## config.mk

```make
export PLATFORM = ihp-sg13g2
export DESIGN_NAME = v_issue_queue
export DESIGN_NICKNAME = d
export VERILOG_FILES = /design/src/rtl/v_pkg.sv /design/src/rtl/v_issue_queue.sv
export SDC_FILE = /design/constraint.sdc
export NUM_CORES = 1
export LEC_CHECK = 0
export BUFFER_PORTS_ARGS = -buffer_cell sg13g2_buf_4
export CAP_MARGIN = 20
export CORE_ASPECT_RATIO = 1.75
export CORE_MARGIN = 20
export CORE_UTILIZATION = 50
export DETAILED_ROUTE_END_ITERATION = 6
export PLACE_DENSITY = 0.7
export SYNTH_ARGS = -nofsm -noshare
export SYNTH_HDL_FRONTEND = slang
export SYNTH_SLANG_ARGS = --single-unit
export TNS_END_PERCENT = 30
```

## constraint.sdc

```tcl
create_clock -name clk -period 2 [get_ports clk]
set_input_delay 0.1 -clock clk [delete_from_list [all_inputs] [get_ports clk]]
set_output_delay 0.1 -clock clk [all_outputs]
set_load 0.05 [all_outputs]
```

## src/rtl/v_pkg.sv

```systemverilog
// Shared vector-unit definitions: RVV major opcodes, vset* funct3, and the
// issue-queue entry/state types.
package v_pkg;

    localparam logic [6:0] OPC_RTYPE = 7'b1010111;  // OP-V (arith + vset*)
    localparam logic [6:0] OPC_LTYPE = 7'b0000111;  // LOAD-FP (vector loads)
    localparam logic [6:0] OPC_STYPE = 7'b0100111;  // STORE-FP (vector stores)
    localparam logic [2:0] OP_SET    = 3'b111;      // funct3 of vsetvl/vsetvli/vsetivli

    typedef struct packed {
        logic [31:0] instr;
        logic [31:0] rs1_val;
        logic [31:0] rs2_val;
    } v_iq_entry_t;

    typedef enum logic {
        IDLE     = 1'b0,
        CFG_WAIT = 1'b1
    } v_iq_state_t;

    // True for the three opcodes the vector decoder understands.
    function automatic logic is_vec_opcode(input logic [6:0] opc);
        logic res;
        case (opc)
            OPC_RTYPE: res = 1'b1;
            OPC_LTYPE: res = 1'b1;
            OPC_STYPE: res = 1'b1;
            default:   res = 1'b0;
        endcase
        return res;
    endfunction

    // True for a vset* configuration instruction.
    function automatic logic is_vcfg(input logic [6:0] opc, input logic [2:0] funct3);
        return (opc == OPC_RTYPE) && (funct3 == OP_SET);
    endfunction

endpackage

```

## src/rtl/v_issue_queue.sv

```systemverilog
// Issue queue between the scalar core's coprocessor port and the vector
// decoder. Circular buffer of {instr, x[rs1], x[rs2]} with a small FSM that
// holds dispatch after a vset* until the config unit reports completion.
module v_issue_queue
    import v_pkg::*;
#(
    parameter int DEPTH = 4,
    parameter int AW    = $clog2(DEPTH)
) (
    input  logic          clk,
    input  logic          nrst,
    input  logic          flush,
    input  logic          in_valid,
    output logic          in_ready,
    input  logic [31:0]   in_instr,
    input  logic [31:0]   in_rs1_val,
    input  logic [31:0]   in_rs2_val,
    output logic          out_valid,
    input  logic          out_ready,
    output logic [31:0]   out_instr,
    output logic [31:0]   out_rs1_val,
    output logic [31:0]   out_rs2_val,
    input  logic          vcfg_done,
    output logic          cfg_wait,
    output logic          illegal_instr,
    output logic [AW:0]   count
);

    localparam logic [AW:0]   FULL_CNT = (AW+1)'(DEPTH);
    localparam logic [AW:0]   CNT_ONE  = (AW+1)'(1);
    localparam logic [AW-1:0] PTR_ONE  = AW'(1);

    v_iq_entry_t mem_q [DEPTH];
    v_iq_entry_t head_s;

    logic [AW-1:0] wr_ptr_q, wr_ptr_d;
    logic [AW-1:0] rd_ptr_q, rd_ptr_d;
    logic [AW:0]   count_q, count_d;
    v_iq_state_t   state_q, state_d;
    logic          illegal_q, illegal_d;

    logic push_hs_s;   // handshake completes on the input side
    logic is_vec_s;    // offered word is a vector instruction
    logic push_s;      // entry is actually written
    logic pop_s;       // head entry leaves the queue
    logic head_cfg_s;  // head entry is a vset*

    assign head_s      = mem_q[rd_ptr_q];
    assign in_ready    = (count_q != FULL_CNT);
    assign out_valid   = (count_q != '0) && (state_q == IDLE);
    assign out_instr   = head_s.instr;
    assign out_rs1_val = head_s.rs1_val;
    assign out_rs2_val = head_s.rs2_val;
    assign cfg_wait    = (state_q == CFG_WAIT);
    assign illegal_instr = illegal_q;
    assign count       = count_q;

    assign push_hs_s  = in_valid && in_ready;
    assign is_vec_s   = is_vec_opcode(in_instr[6:0]);
    assign push_s     = push_hs_s && is_vec_s && !flush;
    assign pop_s      = out_valid && out_ready && !flush;
    assign head_cfg_s = is_vcfg(head_s.instr[6:0], head_s.instr[14:12]);

    // Next-state for pointers, occupancy, dispatch FSM and the drop flag.
    always_comb begin
        wr_ptr_d  = wr_ptr_q;
        rd_ptr_d  = rd_ptr_q;
        count_d   = count_q;
        state_d   = state_q;
        illegal_d = 1'b0;
        if (flush) begin
            wr_ptr_d = '0;
            rd_ptr_d = '0;
            count_d  = '0;
            state_d  = IDLE;
        end else begin
            illegal_d = push_hs_s && !is_vec_s;
            if (push_s) begin
                wr_ptr_d = wr_ptr_q + PTR_ONE;
            end else begin
                wr_ptr_d = wr_ptr_q;
            end
            if (pop_s) begin
                rd_ptr_d = rd_ptr_q + PTR_ONE;
            end else begin
                rd_ptr_d = rd_ptr_q;
            end
            case ({push_s, pop_s})
                2'b10:   count_d = count_q + CNT_ONE;
                2'b01:   count_d = count_q - CNT_ONE;
                default: count_d = count_q;
            endcase
            case (state_q)
                IDLE: begin
                    if (pop_s && head_cfg_s) begin
                        state_d = CFG_WAIT;
                    end else begin
                        state_d = IDLE;
                    end
                end
                CFG_WAIT: begin
                    if (vcfg_done) begin
                        state_d = IDLE;
                    end else begin
                        state_d = CFG_WAIT;
                    end
                end
                default: state_d = IDLE;
            endcase
        end
    end

    // Control state registers; reset acts as a flush and clears the drop flag.
    always_ff @(posedge clk) begin
        if (!nrst) begin
            wr_ptr_q  <= '0;
            rd_ptr_q  <= '0;
            count_q   <= '0;
            state_q   <= IDLE;
            illegal_q <= 1'b0;
        end else begin
            wr_ptr_q  <= wr_ptr_d;
            rd_ptr_q  <= rd_ptr_d;
            count_q   <= count_d;
            state_q   <= state_d;
            illegal_q <= illegal_d;
        end
    end

    // Entry storage; contents are only meaningful below count, so no reset.
    always_ff @(posedge clk) begin
        if (push_s) begin
            mem_q[wr_ptr_q] <= '{instr: in_instr, rs1_val: in_rs1_val, rs2_val: in_rs2_val};
        end
    end

endmodule

```

Word-level counts from Yosys, hierarchy flattened
Memories as Yosys holds them, arrays and structs flattened. A register that Yosys moved wholly into a read port is not among the register bits.
Index checks and enable logic that the tools add are counted.
{ "op_classes": {"eq_ne": 8, "n_reduce_logical": 15, "muxes": 9, "bitwise_logic": 2, "add_sub_neg": 4} }
{ "ops": {"columns": ["operator", "n"], "rows": [
  ["$eq A7 B7 Y1 const B", 2],
  ["$logic_and A1 B1 Y1", 9],
  ["$eq A7 B3 Y1 const B", 1],
  ["$eq A7 B6 Y1 const B", 1],
  ["$pmux W3 S2", 1],
  ["$mux W1", 5],
  ["$add A2 B1 Y2 const B", 2],
  ["$mux W2", 2],
  ["$add A3 B1 Y3 const B", 1],
  ["$eq A3 B3 Y1 const B", 1],
  ["$ne A3 B3 Y1 const B", 1],
  ["$reduce_bool A3 Y1", 1],
  ["$reduce_or A3 Y1", 1],
  ["$sub A3 B1 Y3 const B", 1],
  ["$eq A2 B1 Y1 const B", 1],
  ["$eq A2 B2 Y1 const B", 1],
  ["$logic_not A1 Y1", 2],
  ["$not A1 Y1", 2],
  ["$pmux W1 S2", 1],
  ["$reduce_bool A2 Y1", 1],
  ["$reduce_or A2 Y1", 1]
]} }
{ "totals": {"n_memories": 1, "in_bits": 102, "mem_bits_rw": 384, "ff_bits": 9} }
{ "mem_list": {"columns": ["name", "depth", "width", "read_ports", "rd_clocked_by_memory_dff", "wr", "line_no", "text"], "rows": [
  ["mem_q", 4, 96, 1, 1, 1, "v_issue_queue.sv:33", "v_iq_entry_t mem_q [DEPTH];"]
]} }

Depth between registers and ports, before layout
Gate-level depths: netlist of the first run.
{ "logic_depth": {"ltp_word": 7, "mapped_depth": 10, "ltp_nobuf": 5} }

Worst setup path after synthesis of the first run
OpenSTA, ideal clock, no wires.
{ "synth_timing": {"kind": "register -> register", "startpoint": "register count_q[1], in the netlist count[1]", "endpoint": "memory mem_q[2][68] in the netlist's numbering", "path_slack_ps": 547, "required_ps": 1878, "synth_period_minus_slack_ps": 1453, "path_stages_with_launch": 10, "t_arrival_ps": 1332, "cell_sequence": "dfrbpq_1 -> nor2_1 -> a21oi_1 -> and3_1 -> buf_8 -> and3_1 -> buf_8 -> buf_16 -> buf_8 -> mux2_1"} }
{ "synth_between": {"elab_chain_len": 6} }
{ "synth_rtl": {"columns": ["item", "line_no", "text"], "rows": [
  ["start, declared", "v_issue_queue.sv:38", "logic [AW:0] count_q, count_d;"],
  ["start signal, assigned", "v_issue_queue.sv:124", "count_q <= count_d;"],
  ["$ne A3 B3 Y1", "v_issue_queue.sv:49", "assign in_ready = (count_q != FULL_CNT);"],
  ["$logic_and A1 B1 Y1", "v_issue_queue.sv:58", "assign push_hs_s = in_valid && in_ready;"],
  ["$logic_and A1 B1 Y1 (2 in series)", "v_issue_queue.sv:60", "assign push_s = push_hs_s && is_vec_s && !flush;"],
  ["$mux W1", "v_issue_queue.sv:132", "if (push_s) begin"],
  ["$mux W1 (implied by the code)", "v_issue_queue.sv:133", "mem_q[wr_ptr_q] <= '{instr: in_instr, rs1_val: in_rs1_val, rs2_val: in_rs2_val};"],
  ["end, declared", "v_issue_queue.sv:33", null]
]} }
Every way passes these cells.

Final worst setup path of the first run
{ "layout_timing": {"startpoint": "input port in_instr[5]", "endpoint": "memory mem_q[2][43] in the netlist's numbering"} }
{ "layout_between": {"elab_chain_len": 7} }
{ "layout_rtl": {"columns": ["item", "line_no", "text"], "rows": [
  ["start, declared", "v_issue_queue.sv:15", "input logic [31:0] in_instr,"],
  ["$eq A7 B6 Y1 (tied with other cells)", "v_pkg.sv:24", "case (opc)"],
  ["$reduce_or A3 Y1 (no line) (*)", null, null],
  ["$mux W1 (*)", "v_pkg.sv:24", null],
  ["$logic_and A1 B1 Y1 (*) (2 in series)", "v_issue_queue.sv:60", null],
  ["$mux W1 (*)", "v_issue_queue.sv:132", null],
  ["$mux W1 (implied by the code) (*)", "v_issue_queue.sv:133", null]
]} }
Every way passes the cells marked *; elsewhere a longest branch is shown, timed or not.

==> results of run 1 <==
[power by group]
group | internal [mW] | switching (mW)
Clock | 4.79 | 2.36
Sequential | 11.0 | 0.0700
Combinational | 0.635 | 0.686
Total | 16.4 | 3.11
[repair_timing]
item                                    4_1_cts  5_1_grt
hold buffers                                 92        0
endpoints found under the setup margin        0        2
resized for setup                             0        1
hold endpoints to repair                    353        0
[cell families after synthesis]
family / Yosys count / share of synthesized area (%)
AOI/OAI and AO/OA: 5 / 0.148
xor gates and xnor gates: 5 / 0.229
buffers and inverters: 71 / 4.31
DFF: 395 / 60.9
muxes: 467 / 32.7
other: 1 / 0.0229
and+or+nand+nor: 55 / 1.62
[registers in the layout, indices dropped and copies added (netlist names), named ones only]
| register | count |
|---|---|
| illegal_instr | 1 |
| wr_ptr_q | 2 |
| mem_q | 384 |
| count | 3 |
| rd_ptr_q | 2 |
| cfg_wait | 1 |
[worst register-to-register path: stages, from the launching register on]
cell and delay (ns):
dfrbpq_1 0.22, nor2_1 0.09, a21oi_1 0.14, and3_1 0.27
and3_1 0.32, buf_2 0.23, buf_1 0.19, mux2_1 0.19
[worst min-delay path by stage]
| stage | start | to | depth (start not counted) |
|---|---|---|---|
| detailed placement | mem_q[1][67]$_DFFE_PP_ | mem_q[1][67]$_DFFE_PP_ | 1 |
| global route | in_instr[6] | mem_q[1][70]$_DFFE_PP_ | 2 |
| finish | in_instr[6] | mem_q[0][70]$_DFFE_PP_ | 2 |
| CTS | in_instr[6] | mem_q[0][70]$_DFFE_PP_ | 2 |
| global placement | mem_q[1][67]$_DFFE_PP_ | mem_q[1][67]$_DFFE_PP_ | 1 |
| floorplan | in_valid | illegal_instr$_SDFF_PP0_ | 2 |
[through the flow]
stage / hold slack [ns] / cells
floorplan: 0.185 / 1393
global placement: 0.264 / 1640
detailed placement: 0.266 / 1640
CTS: 0.00170 / 1798
global route: 0.00305 / 1798
finish: 0.0444 / 1798
[routing by layer]
layer | vias to the layer above | track usage [%] | part of all wire, %
Metal1 | 5367 | - | -
Metal2 | 4527 | 22.3 | 56
Metal3 | 43 | 13.4 | 44
Metal4 | 2 | 0 | 0.56
Metal5 | - | 0 | 0.0018
[cell usage after synthesis (all sizes together)]
master	count
nand3	3
xor2	3
mux4	96
a22oi	1
mux2	371
o21ai	2
dfrbpq	395
nor3	3
xnor2	2
nand4	2
inv	2
or2	3
a21oi	2
and4	1
nor2b	2
nand3b	4
nand2b	12
nand2	4
or3	1
and3	4
tiehi	1
nor2	10
buf	69
and2	6
[area by class of cell]
cell class                 instances  area [um^2]  area share [%]
multi-input combinational        532        11000            26.5
sequential                       395        19400            46.5
timing repair buffer             408         5410            13.0
clock buffer                      66         2990            7.19
tie                              395         2870            6.88
inverter                           2         10.9          0.0261
==> results.txt, run 1 <==
- The clock tree synthesis step divided the H-tree into 3 levels.
* Root buffer cell: buf_16
- TritonCTS built the clock tree.
- From synthesis to final layout, the design area changed by 31.2%.
- Post-detailed-placement cell area: approximately 37,000 um^2
- Pins Over Slew Limit: 0
- The max-fanout violation count is 0.
* Final antenna diode count: 0
- For this run the aggregate overflow at the end of global routing stands at 0.
- The post-route netlist has between 10% and 20% of its cells at a drive strength greater than 1.
- Number of antenna violations at the first check in global routing: 0
- Total Metal4 wirelength after detailed routing: 314 um
- For this run, the top clock speed supported by timing is ~0.54 GHz.
* Tap cell count: 0
- Critical path capture point type: flop
- Data on the critical path arrives at its endpoint at ~2.0 ns.
- The clock drives just under 400 sinks.
- The number of global-route vias before repair was between 10,000 and 15,000.
- At the worst endpoint, the required time is roughly 2.2 ns.
- The share of synthesized area in the top cell type comes to between 60% and 70%.
- Total standard cell area after synthesis: approximately 32,000 um^2
- Final critical path time including I/O delays and setup: around 1.8 ns
- Row generation in the floorplan step produced between 80 and 90 rows.
- I/O pin count: ~210
- Buffer levels on the longest clock path: 3
- The total area inside the core boundary comes to around 63,000 um^2.
- The first routing iteration left 340 violations.
* Setup Fix Bufs, Post-CTS: 0
* Top cell family by delay on the critical path: buffers and inverters
- Timing analysis after detailed placement gives a worst setup slack of 0.207 ns.
- The die covers between 80,000 and 90,000 um^2.
- After routing the design area is around 42,000 um^2.
- Wire length of the first global-routing pass: around 86,000 um
* # setup viols final: 0
- In this run the static leakage power is approximately 1700 nW.
* Slew HR: 85.0%
- Average wire per standard cell: approximately 31 um
* Clock latency on the worst-skew pair: between 0.2 and 0.3 ns
- Max Clock Skew: 0.00631 ns
- Number of clock buffers inserted by TritonCTS: just under 60
* Util after Layout: approximately 67%
* Setup CP Type: in2reg
- Via total after detailed routing: a little under 10,000
- Worst-path fanout max: 8
- Clock transition at the register clock pins on the worst setup and hold paths after CTS: 0.02 ns
- Sorting the synthesized cells by area gives the leading types as dfrbpq_1 61%, mux2_1 21%, mux4_1 12%.
- dfrbpq_1 takes more of the synthesized area than any other cell.
- Counting flops and latches in the post-synthesis netlist gives around 400.
* Length of routed Metal3 wiring: between 20,000 and 25,000 um
* Overall routed net length: between 50,000 and 60,000 um
- Synthesis Warnings: 1
- Cell depth of the worst setup path: 9
* Setup crit start: in_instr[5]
- P per Cell Area: 469 nW/um^2
- Traced cell by cell, the critical path runs through dlygate4sd3_1 > buf_4 > nand3b_1 > o21ai_1 > and3_1 > and3_1 > buf_2 > buf_1 > mux2_1.
- Height of the die: approximately 370 um
- CP Buf/Inv Count: 4
- Share of the clock period used by the worst path after layout: between 90% and 100%
* Setup TNS: 0 ns
- Least setup slack across all paths after layout: roughly 0.16 ns
* Status: complete, no violations
- The first detailed-routing pass ran for 4 iterations.
- Sequential elements use between 60% and 70% of the synthesized area.
- For this configuration, the core starts out at a cell density of a little over 50%.
- Number of buffers added on ports: slightly above 200
- For the pin with the worst max-slew slack, the measured transition is between 0.3 and 0.4 ns.
- Setup slack on the worst reg-to-reg path comes out at between 0.2 and 0.25 ns.
* Die Width: around 230 um
- Summed over all nets, the half-perimeter wirelength after detailed placement is 42,300 um.
- Count of cell types in the netlist: 28
* Critical path launch point type: input port
- Entering global routing, the biggest net connects 9 pins.
- Metal2 WL: roughly 31,000 um
* Number of filler instances in the final layout: 2,676
- The count of nets left with antenna violations once routing finished came out at 0.
- A synthesized cell averages 31.8 um^2.
* Number of max-capacitance violations reported: 0
- The library cells used most frequently in the layout, excluding fill and tap cells, are 395 x tiehi, 394 x dfrbpq_1, 371 x mux2_1.
- Global routing consumed, over all layers together, under 10% of the routing resources.
* Overall power: just under 20 mW
- Maximum VDD drop: 4.68 mV
* Worst setup path endpoint: mem_q[2][43]$_DFFE_PP_
* Unrepaired setup endpoints after global routing: false
* Number of cells on the worst reg-to-reg path: 7
- The path class of the tightest hold or removal check is in2reg.
- Most common cell after layout, fill and taps aside: tiehi
- Max incr delay on CP: roughly 0.36 ns
- Reg2Reg Launch Point: count[1]$_SDFFE_PP0P_
* R2R Path End: mem_q[2][43]$_DFFE_PP_
- The cell count after synthesis came out at between 900 and 1,000.
- The hold violation count in the final report came to 0.
- Residual DRC: 0
- Cell mode on critical path: and3_1
- DR vias/cell: 5.53
- In the final design database the tool counted between 1,500 and 2,000 nets.
- Last weighted congestion value of the routability-driven placer: around 0.54
* Slowest stage cell, crit path: dlygate4sd3_1
Note: power is estimated with default switching activity, not from simulation.
==> run 2: changes to the inputs <==
--- a/config.mk
+++ b/config.mk
@@ -9,9 +9,10 @@
 export CAP_MARGIN = 20
 export CORE_ASPECT_RATIO = 1.75
 export CORE_MARGIN = 20
-export CORE_UTILIZATION = 50
+export CORE_UTILIZATION = 60
+export CTS_BUF_LIST = sg13g2_buf_4
 export DETAILED_ROUTE_END_ITERATION = 6
-export PLACE_DENSITY = 0.7
+export PLACE_DENSITY = 0.83
 export SYNTH_ARGS = -nofsm -noshare
 export SYNTH_HDL_FRONTEND = slang
 export SYNTH_SLANG_ARGS = --single-unit
==> results.txt, run 2 (synthesis results as in run 1) <==
* Metal2 WL: roughly 33,000 um
* CTS HTree Levels: 4
* Placement Rows: 79
* Hold Slack: 0.0383 ns
- The register with the most flip-flops in the layout has 384 of them.
* Die outline area: 73,600 um^2
- Residual DRC: 0
* Wire length of the first global-routing pass: ~85,000 um
- The flow inserted 0 tap cells.
* Setup TNS: 0 ns
* Ratio of cells with drive above 1 in the final layout: 18.3%
- Most used cells in the layout excluding fill and tap cells: 395 x tiehi, 394 x dfrbpq_1, 371 x mux2_1
* P per Cell Area: roughly 390 nW/um^2
- The checks that failed: fanout limit.
- Core Area: 51,700 um^2
- The largest individual stage delay along the critical path comes from the cell mux4_1.
- Prior to clock tree synthesis, the placed netlist has a worst setup slack of 0.282 ns.
* Via total after detailed routing: slightly above 10,000
- Together, buffers and inverters on the worst path number 3.
- Crit path required time: approximately 1.9 ns
- Buffers inserted during clock tree synthesis total 76.
* 1st-pass router iterations: 4
- The count of buffers added on input and output ports is approximately 200.
* Critical path launch point type: flop
- In the finished design, the share of the clock period the worst path needs comes to between 80 and 90%.
- For this block, the initial DRC count from the detailed router was approximately 360.
- Number of nets in the layout: between 1,500 and 2,000
- GR Overflow Total: 0
- Pin count of the biggest net entering global routing: 17
- Across all setup checks in the final design, the least slack found is about 0.23 ns.
* Length of routed Metal3 wiring: ~22,000 um
* Height of the die: ~340 um
- I/O pin count: between 200 and 250
- Worst-path fanout max: 8
- The number of global-route vias before repair is ~11,000.
* Leakage: 1040 nW
* Buffer levels on the longest clock path: 3
- For the pin with the worst max-slew slack, the measured transition is around 0.3 ns.
- Fmax achieved: between 0.5 and 0.6 GHz
- In this run the remaining antenna-violating nets after routing total 0.
* CTS sink count: roughly 400
* DR vias/cell: around 5.5
* Top cell family by delay on the critical path: buffers and inverters
- Maximum VDD drop: 4.47 mV
- The later pin in the worst-skew pair is clocked with a latency of 0.46 ns.
- The repair_antennas step left the layout with diodes totalling 0.
- Total Metal4 wirelength after detailed routing: 666 um
- Status: complete, but fails checks
- Total GRT Usage: 10.1%
- Effective utilization at floorplan: 61.4%
- The worst setup path is of the reg2out kind.
* Critical path capture point type: output pin
* Max Clock Skew: 0.0136 ns
* Max incr delay on CP: between 0.3 and 0.4 ns
* Clock transition at the register clock pins on the worst setup and hold paths after CTS: around 0.050 ns
* Average wire per standard cell: around 30 um
- Detailed placer's ending HPWL: about 43,000 um
- By instance count, the cell type seen most on the critical path is buf_4.
* Overall routed net length: 55,700 um
- Class of the most critical hold timing path: in2reg
- For the finished layout, the period the worst path requires is between 1.5 and 2 ns.
* Number of max-capacitance violations reported: 0
- Hold Vio Cnt, Final: 0
- TritonCTS built the clock tree.
* Most common cell after layout, fill and taps aside: tiehi
- Overall power: 15.7 mW
- The die is 214 um wide.
- Top register by number of flip-flops: mem_q
- For the worst setup path, the data arrival time is 1.67 ns.
* Number of antenna violations at the first check in global routing: 0
- Traced cell by cell, the critical path runs through buf_4 > buf_2 > mux4_1 > buf_4.
- In this run the clock root is driven by a buf_4.
- Headroom to the max-slew limit came out at between 80 and 90%.
- The max-slew violation count was 0.
- Last weighted congestion value of the routability-driven placer: 0.542
- Setup violations remaining at the end of the flow were counted as 0.
- Setup repair after global routing left no endpoint under its margin.
- Number of max-fanout violations in the final report: 1
- The area growth from synthesis to layout is 26.5%.
==> run 2: cell types whose count changed in the layout (fill, tap and decap cells not counted) <==
| cell | previous run | this run |
|---|---|---|
| buf_16 | 66 | 0 |
| inv_2 | 0 | 7 |
| buf_1 | 76 | 64 |
| dlygate4sd3_1 | 92 | 99 |
| buf_2 | 26 | 31 |
| inv_1 | 2 | 25 |
| buf_8 | 2 | 1 |
| buf_4 | 212 | 298 |
| inv_4 | 0 | 1 |
==> run 2: report_power, final <==
part	internal, mW	switching, mW
combinational	0.641	0.697
sequential	10.9	0.0726
clock	1.55	1.84
total	13.1	2.61
==> run 2: area by class of cell <==
class	count	area, um^2
clock buffer	81	1180
clock inverter	31	187
fill	1860	11600
inverter	2	10.9
multi-input combinational	532	11000
sequential	395	19400
tie	395	2870
timing repair buffer	412	5540
==> run 2: stage by stage <==
step                      area [um^2]  cells  util, %
after floorplan                 34600   1393        -
after global placement          37200   1637     71.8
after detailed placement        37200   1637     71.8
after CTS                       40100   1848     77.6
after global routing            40200   1848     77.6
final                           40200   1848     77.6
==> run 2: tightest hold or removal path, cell delays in order <==
cell and delay [ns]:
buf_4 0.06, and4_1 0.11, nand4_1 0.08, xor2_1 0.09, nor2_1 0.04
==> run 2: what timing repair did <==
item,CTS,global route
setup endpoints to repair,0,31
gates resized for setup,0,4
endpoints found under the hold margin,379,0
setup buffers,0,0
hold buffers,99,0
==> run 2: final timing paths <==
kind                                from                  endpoint  slack [ns]  depth (start not counted)
setup / recovery                    flop             out_instr[24]        0.23                          4
hold / removal               in_instr[2]  wr_ptr_q[1]$_SDFFE_PP0P_        0.04                          5
setup reg to reg   count[1]$_SDFFE_PP0P_    mem_q[2][49]$_DFFE_PP_        0.31                          7
hold reg to reg   mem_q[1][67]$_DFFE_PP_    mem_q[1][67]$_DFFE_PP_        0.29                          1
==> run 2: routing by layer <==
| layer | vias to the layer above | share of wire, % | GRT usage [%] |
|---|---|---|---|
| Metal1 | 5432 | - | - |
| Metal2 | 4663 | 59 | 27.3 |
| Metal3 | 88 | 40 | 14.3 |
| Metal4 | 0 | 1.2 | 0.0419 |
| Metal5 | - | 0 | 0 |
==> run 3: changes to the inputs <==
--- a/config.mk
+++ b/config.mk
@@ -8,7 +8,7 @@
 export BUFFER_PORTS_ARGS = -buffer_cell sg13g2_buf_4
 export CAP_MARGIN = 20
 export CORE_ASPECT_RATIO = 1.75
-export CORE_MARGIN = 20
+export CORE_MARGIN = 25
 export CORE_UTILIZATION = 60
 export CTS_BUF_LIST = sg13g2_buf_4
 export DETAILED_ROUTE_END_ITERATION = 6
==> results.txt, run 3 (synthesis results as in run 1) <==
- 0 antenna diodes ended up in the layout.
- Part of the power in combinational logic: under 10%
* Leakage: around 1100 nW
- TritonCTS built the clock tree.
- Global routing consumed, over all layers together, about a tenth of the routing resources.
- Pin count of the biggest net entering global routing: 17
- The final critical path takes up 90.6% of the cycle.
* Die Width: ~220 um
- The run finished, with violations left.
- Critical path launch point type: flop
* Post-detailed-placement cell area: ~37,000 um^2
- In this run the most critical hold path is launched from in_instr[2].
* Arrival time at the worst endpoint: 1.71 ns
- The H-tree was split into 4 levels.
* Placement Rows: 80
- The first global-routing pass estimated around 87,000 um of wire.
* Slowest stage cell, crit path: dfrbpq_1
* Number of cells on the worst reg-to-reg path: 8
- The clock net in this run drives a total of a little under 400 sinks.
- Along the worst hold path, the cell count comes to 5.
- Cell internal power was estimated by the tool at ~13 mW.
* Via total after detailed routing: a little over 10,000
- Worst-case register-to-register setup slack: about 0.33 ns
* Post-detailed-route count of antenna-violating nets: 0
- For hold timing, the worst endpoint is wr_ptr_q[1]$_SDFFE_PP0P_.
* Via count of the first global-routing pass: 11,665
- In this run, CTS created clock tree buffers numbering between 70 and 80.
- The signal on the critical path passes through buf_2 > buf_2 > buf_1 > mux4_1 > buf_4.
* Top register by number of flip-flops: mem_q
* Number of DRC violations after detailed-routing iteration 0: roughly 320
- Broken down by cell family, the worst path's largest delay share belongs to buffers and inverters.
- Relative contribution of sequential cells to total power: a little over two thirds
- Final critical path time including I/O delays and setup: between 1.5 and 2 ns
- The die covers roughly 79,000 um^2.
- Worst-path fanout max: 8
* Clock power share: 21.5%
* Tap cell count: 0
- Most used cells in the layout excluding fill and tap cells: 395 x tiehi, 394 x dfrbpq_1, 371 x mux2_1
- The region available for standard cell placement spans approximately 52,000 um^2.
* Height of the die: 354 um
- The max-fanout violation count is 1.
* Pins Over Slew Limit: 0
- Average wire per standard cell: slightly above 30 um
- The critical path is of the reg2out type.
* I/O pin count: roughly 210
- Residual DRC: 0
* Class of the most critical hold timing path: in2reg
- Before antenna repair, the detailed router went through 4 iterations.
* Hold Vio Cnt, Final: 0
- The number of buffers and inverters on the critical path is 4.
* Switching portion of total power: around 17%
* Clock latency on the worst-skew pair: about 0.46 ns
- The endpoint identified for the worst register-to-register timing path is mem_q[0][61]$_DFFE_PP_.
- Once detailed placement completed, the half-perimeter wirelength came to approximately 43,000 um.
- Effective utilization at floorplan: about three fifths
* Overall power: 15.7 mW
- Input and output buffers added on the ports amount to slightly above 200.
* Hold Slack: 0.0560 ns
- For the pin with the worst max-slew slack, the measured transition is around 0.38 ns.
* P per Cell Area: slightly below 400 nW/um^2
- Fmax achieved: 0.552 GHz
- Clock transition at the register clock pins on the worst setup and hold paths after CTS: about 0.050 ns
- Unrepaired setup endpoints after global routing: false
- Buffer levels on the longest clock path: 3
- The worst pin sits at a relative slew slack of a little under nine tenths.
* Util after Layout: about 77%
- Setup violations remaining at the end of the flow were counted as 0.
* Maximum VDD drop: around 4.8 mV
* Setup Fix Bufs, Post-CTS: 0
- Most common cell after layout, fill and taps aside: tiehi
- The finished cells cover around 40,000 um^2.
- Setup total negative slack on the finished layout was measured at 0 ns.
- Max incr delay on CP: approximately 0.34 ns
* Number of filler instances in the final layout: about 1,900
- STA puts the critical path data required time at 1.90 ns.
* Area delta synth->final: 26.7%
- The total overflow left after global routing is 0.
* NetSw: ~2.6 mW
- Number of nets in the layout: ~1,900
- Overall routed net length: about 57,000 um
- CTS placed an instance of buf_4 at the clock tree root.
- Cells with a size suffix above 1 make up roughly 18% of the layout.
- Reg2Reg Launch Point: count[1]$_SDFFE_PP0P_
* Failing checks: fanout limit
* DR vias/cell: between 5 and 6
- Critical path capture point type: output pin
- Clock skew on the completed layout was measured at 0.0164 ns.
- Last weighted congestion value of the routability-driven placer: 0.528
- The initial antenna violation count was 0.
- Number of flip-flops in the largest register: approximately 380
- Cell mode on critical path: buf_2
* Number of max-capacitance violations reported: 0
-- run 3: final cells by class --
| type | count | area [um^2] | area share [%] |
|---|---|---|---|
| sequential | 395 | 19400 | 48.1 |
| inverter | 2 | 10.9 | 0.0271 |
| multi-input combinational | 532 | 11000 | 27.4 |
| tie | 395 | 2870 | 7.13 |
| clock inverter | 30 | 176 | 0.438 |
| clock buffer | 81 | 1180 | 2.92 |
| timing repair buffer | 421 | 5610 | 13.9 |
-- run 3: worst min-delay path, stage by stage --
cell	delay, ns
buf_4	0.06
and4_1	0.11
nand4_1	0.07
xor2_1	0.09
nor2_1	0.04
-- run 3: worst max-delay path by stage --
stage                                startpoint                      to  slack, ns  cells after the start
after floorplan           count[1]$_SDFFE_PP0P_  mem_q[2][68]$_DFFE_PP_       0.55                      9
after global placement    count[1]$_SDFFE_PP0P_   mem_q[0][4]$_DFFE_PP_       0.39                      8
after detailed placement  count[1]$_SDFFE_PP0P_  mem_q[0][62]$_DFFE_PP_       0.36                      8
after CTS                                  flop         out_rs1_val[29]       0.05                      4
after global routing                       flop         out_rs1_val[20]       0.01                      5
final                                      flop          out_rs2_val[1]       0.19                      5
-- run 3: repair_timing --
action,CTS,global route
endpoints found under the setup margin,23,14
resized for setup,1,3
endpoints found under the hold margin,378,0
hold buffers,99,0
-- run 3: routing by layer --
layer | up-vias | wire length (um) | track usage [%] | share of wire, %
Metal5 | - | 3 | 0 | 0.0053
Metal2 | 4673 | 31700 | 24.2 | 56
Metal1 | 5434 | - | - | -
Metal4 | 2 | 499 | 0.0598 | 0.88
Metal3 | 70 | 24300 | 14.5 | 43
-- run 3: stage by stage --
stage | setup WS, ns | std cells
after floorplan | 0.547 | 1393
after detailed placement | 0.359 | 1646
final | 0.188 | 1856
after CTS | 0.0534 | 1856
after global routing | 0.0121 | 1856
after global placement | 0.393 | 1646
-- run 3: power groups by stage --
stage	clock, mW	combinational, mW	sequential [mW]
final	3.37	1.34	11.0
after global routing	3.70	1.43	11.0
after CTS	3.39	1.34	11.0
after detailed placement	0	1.21	11.1
after global placement	0	1.20	11.1
after floorplan	0	0.720	11.1
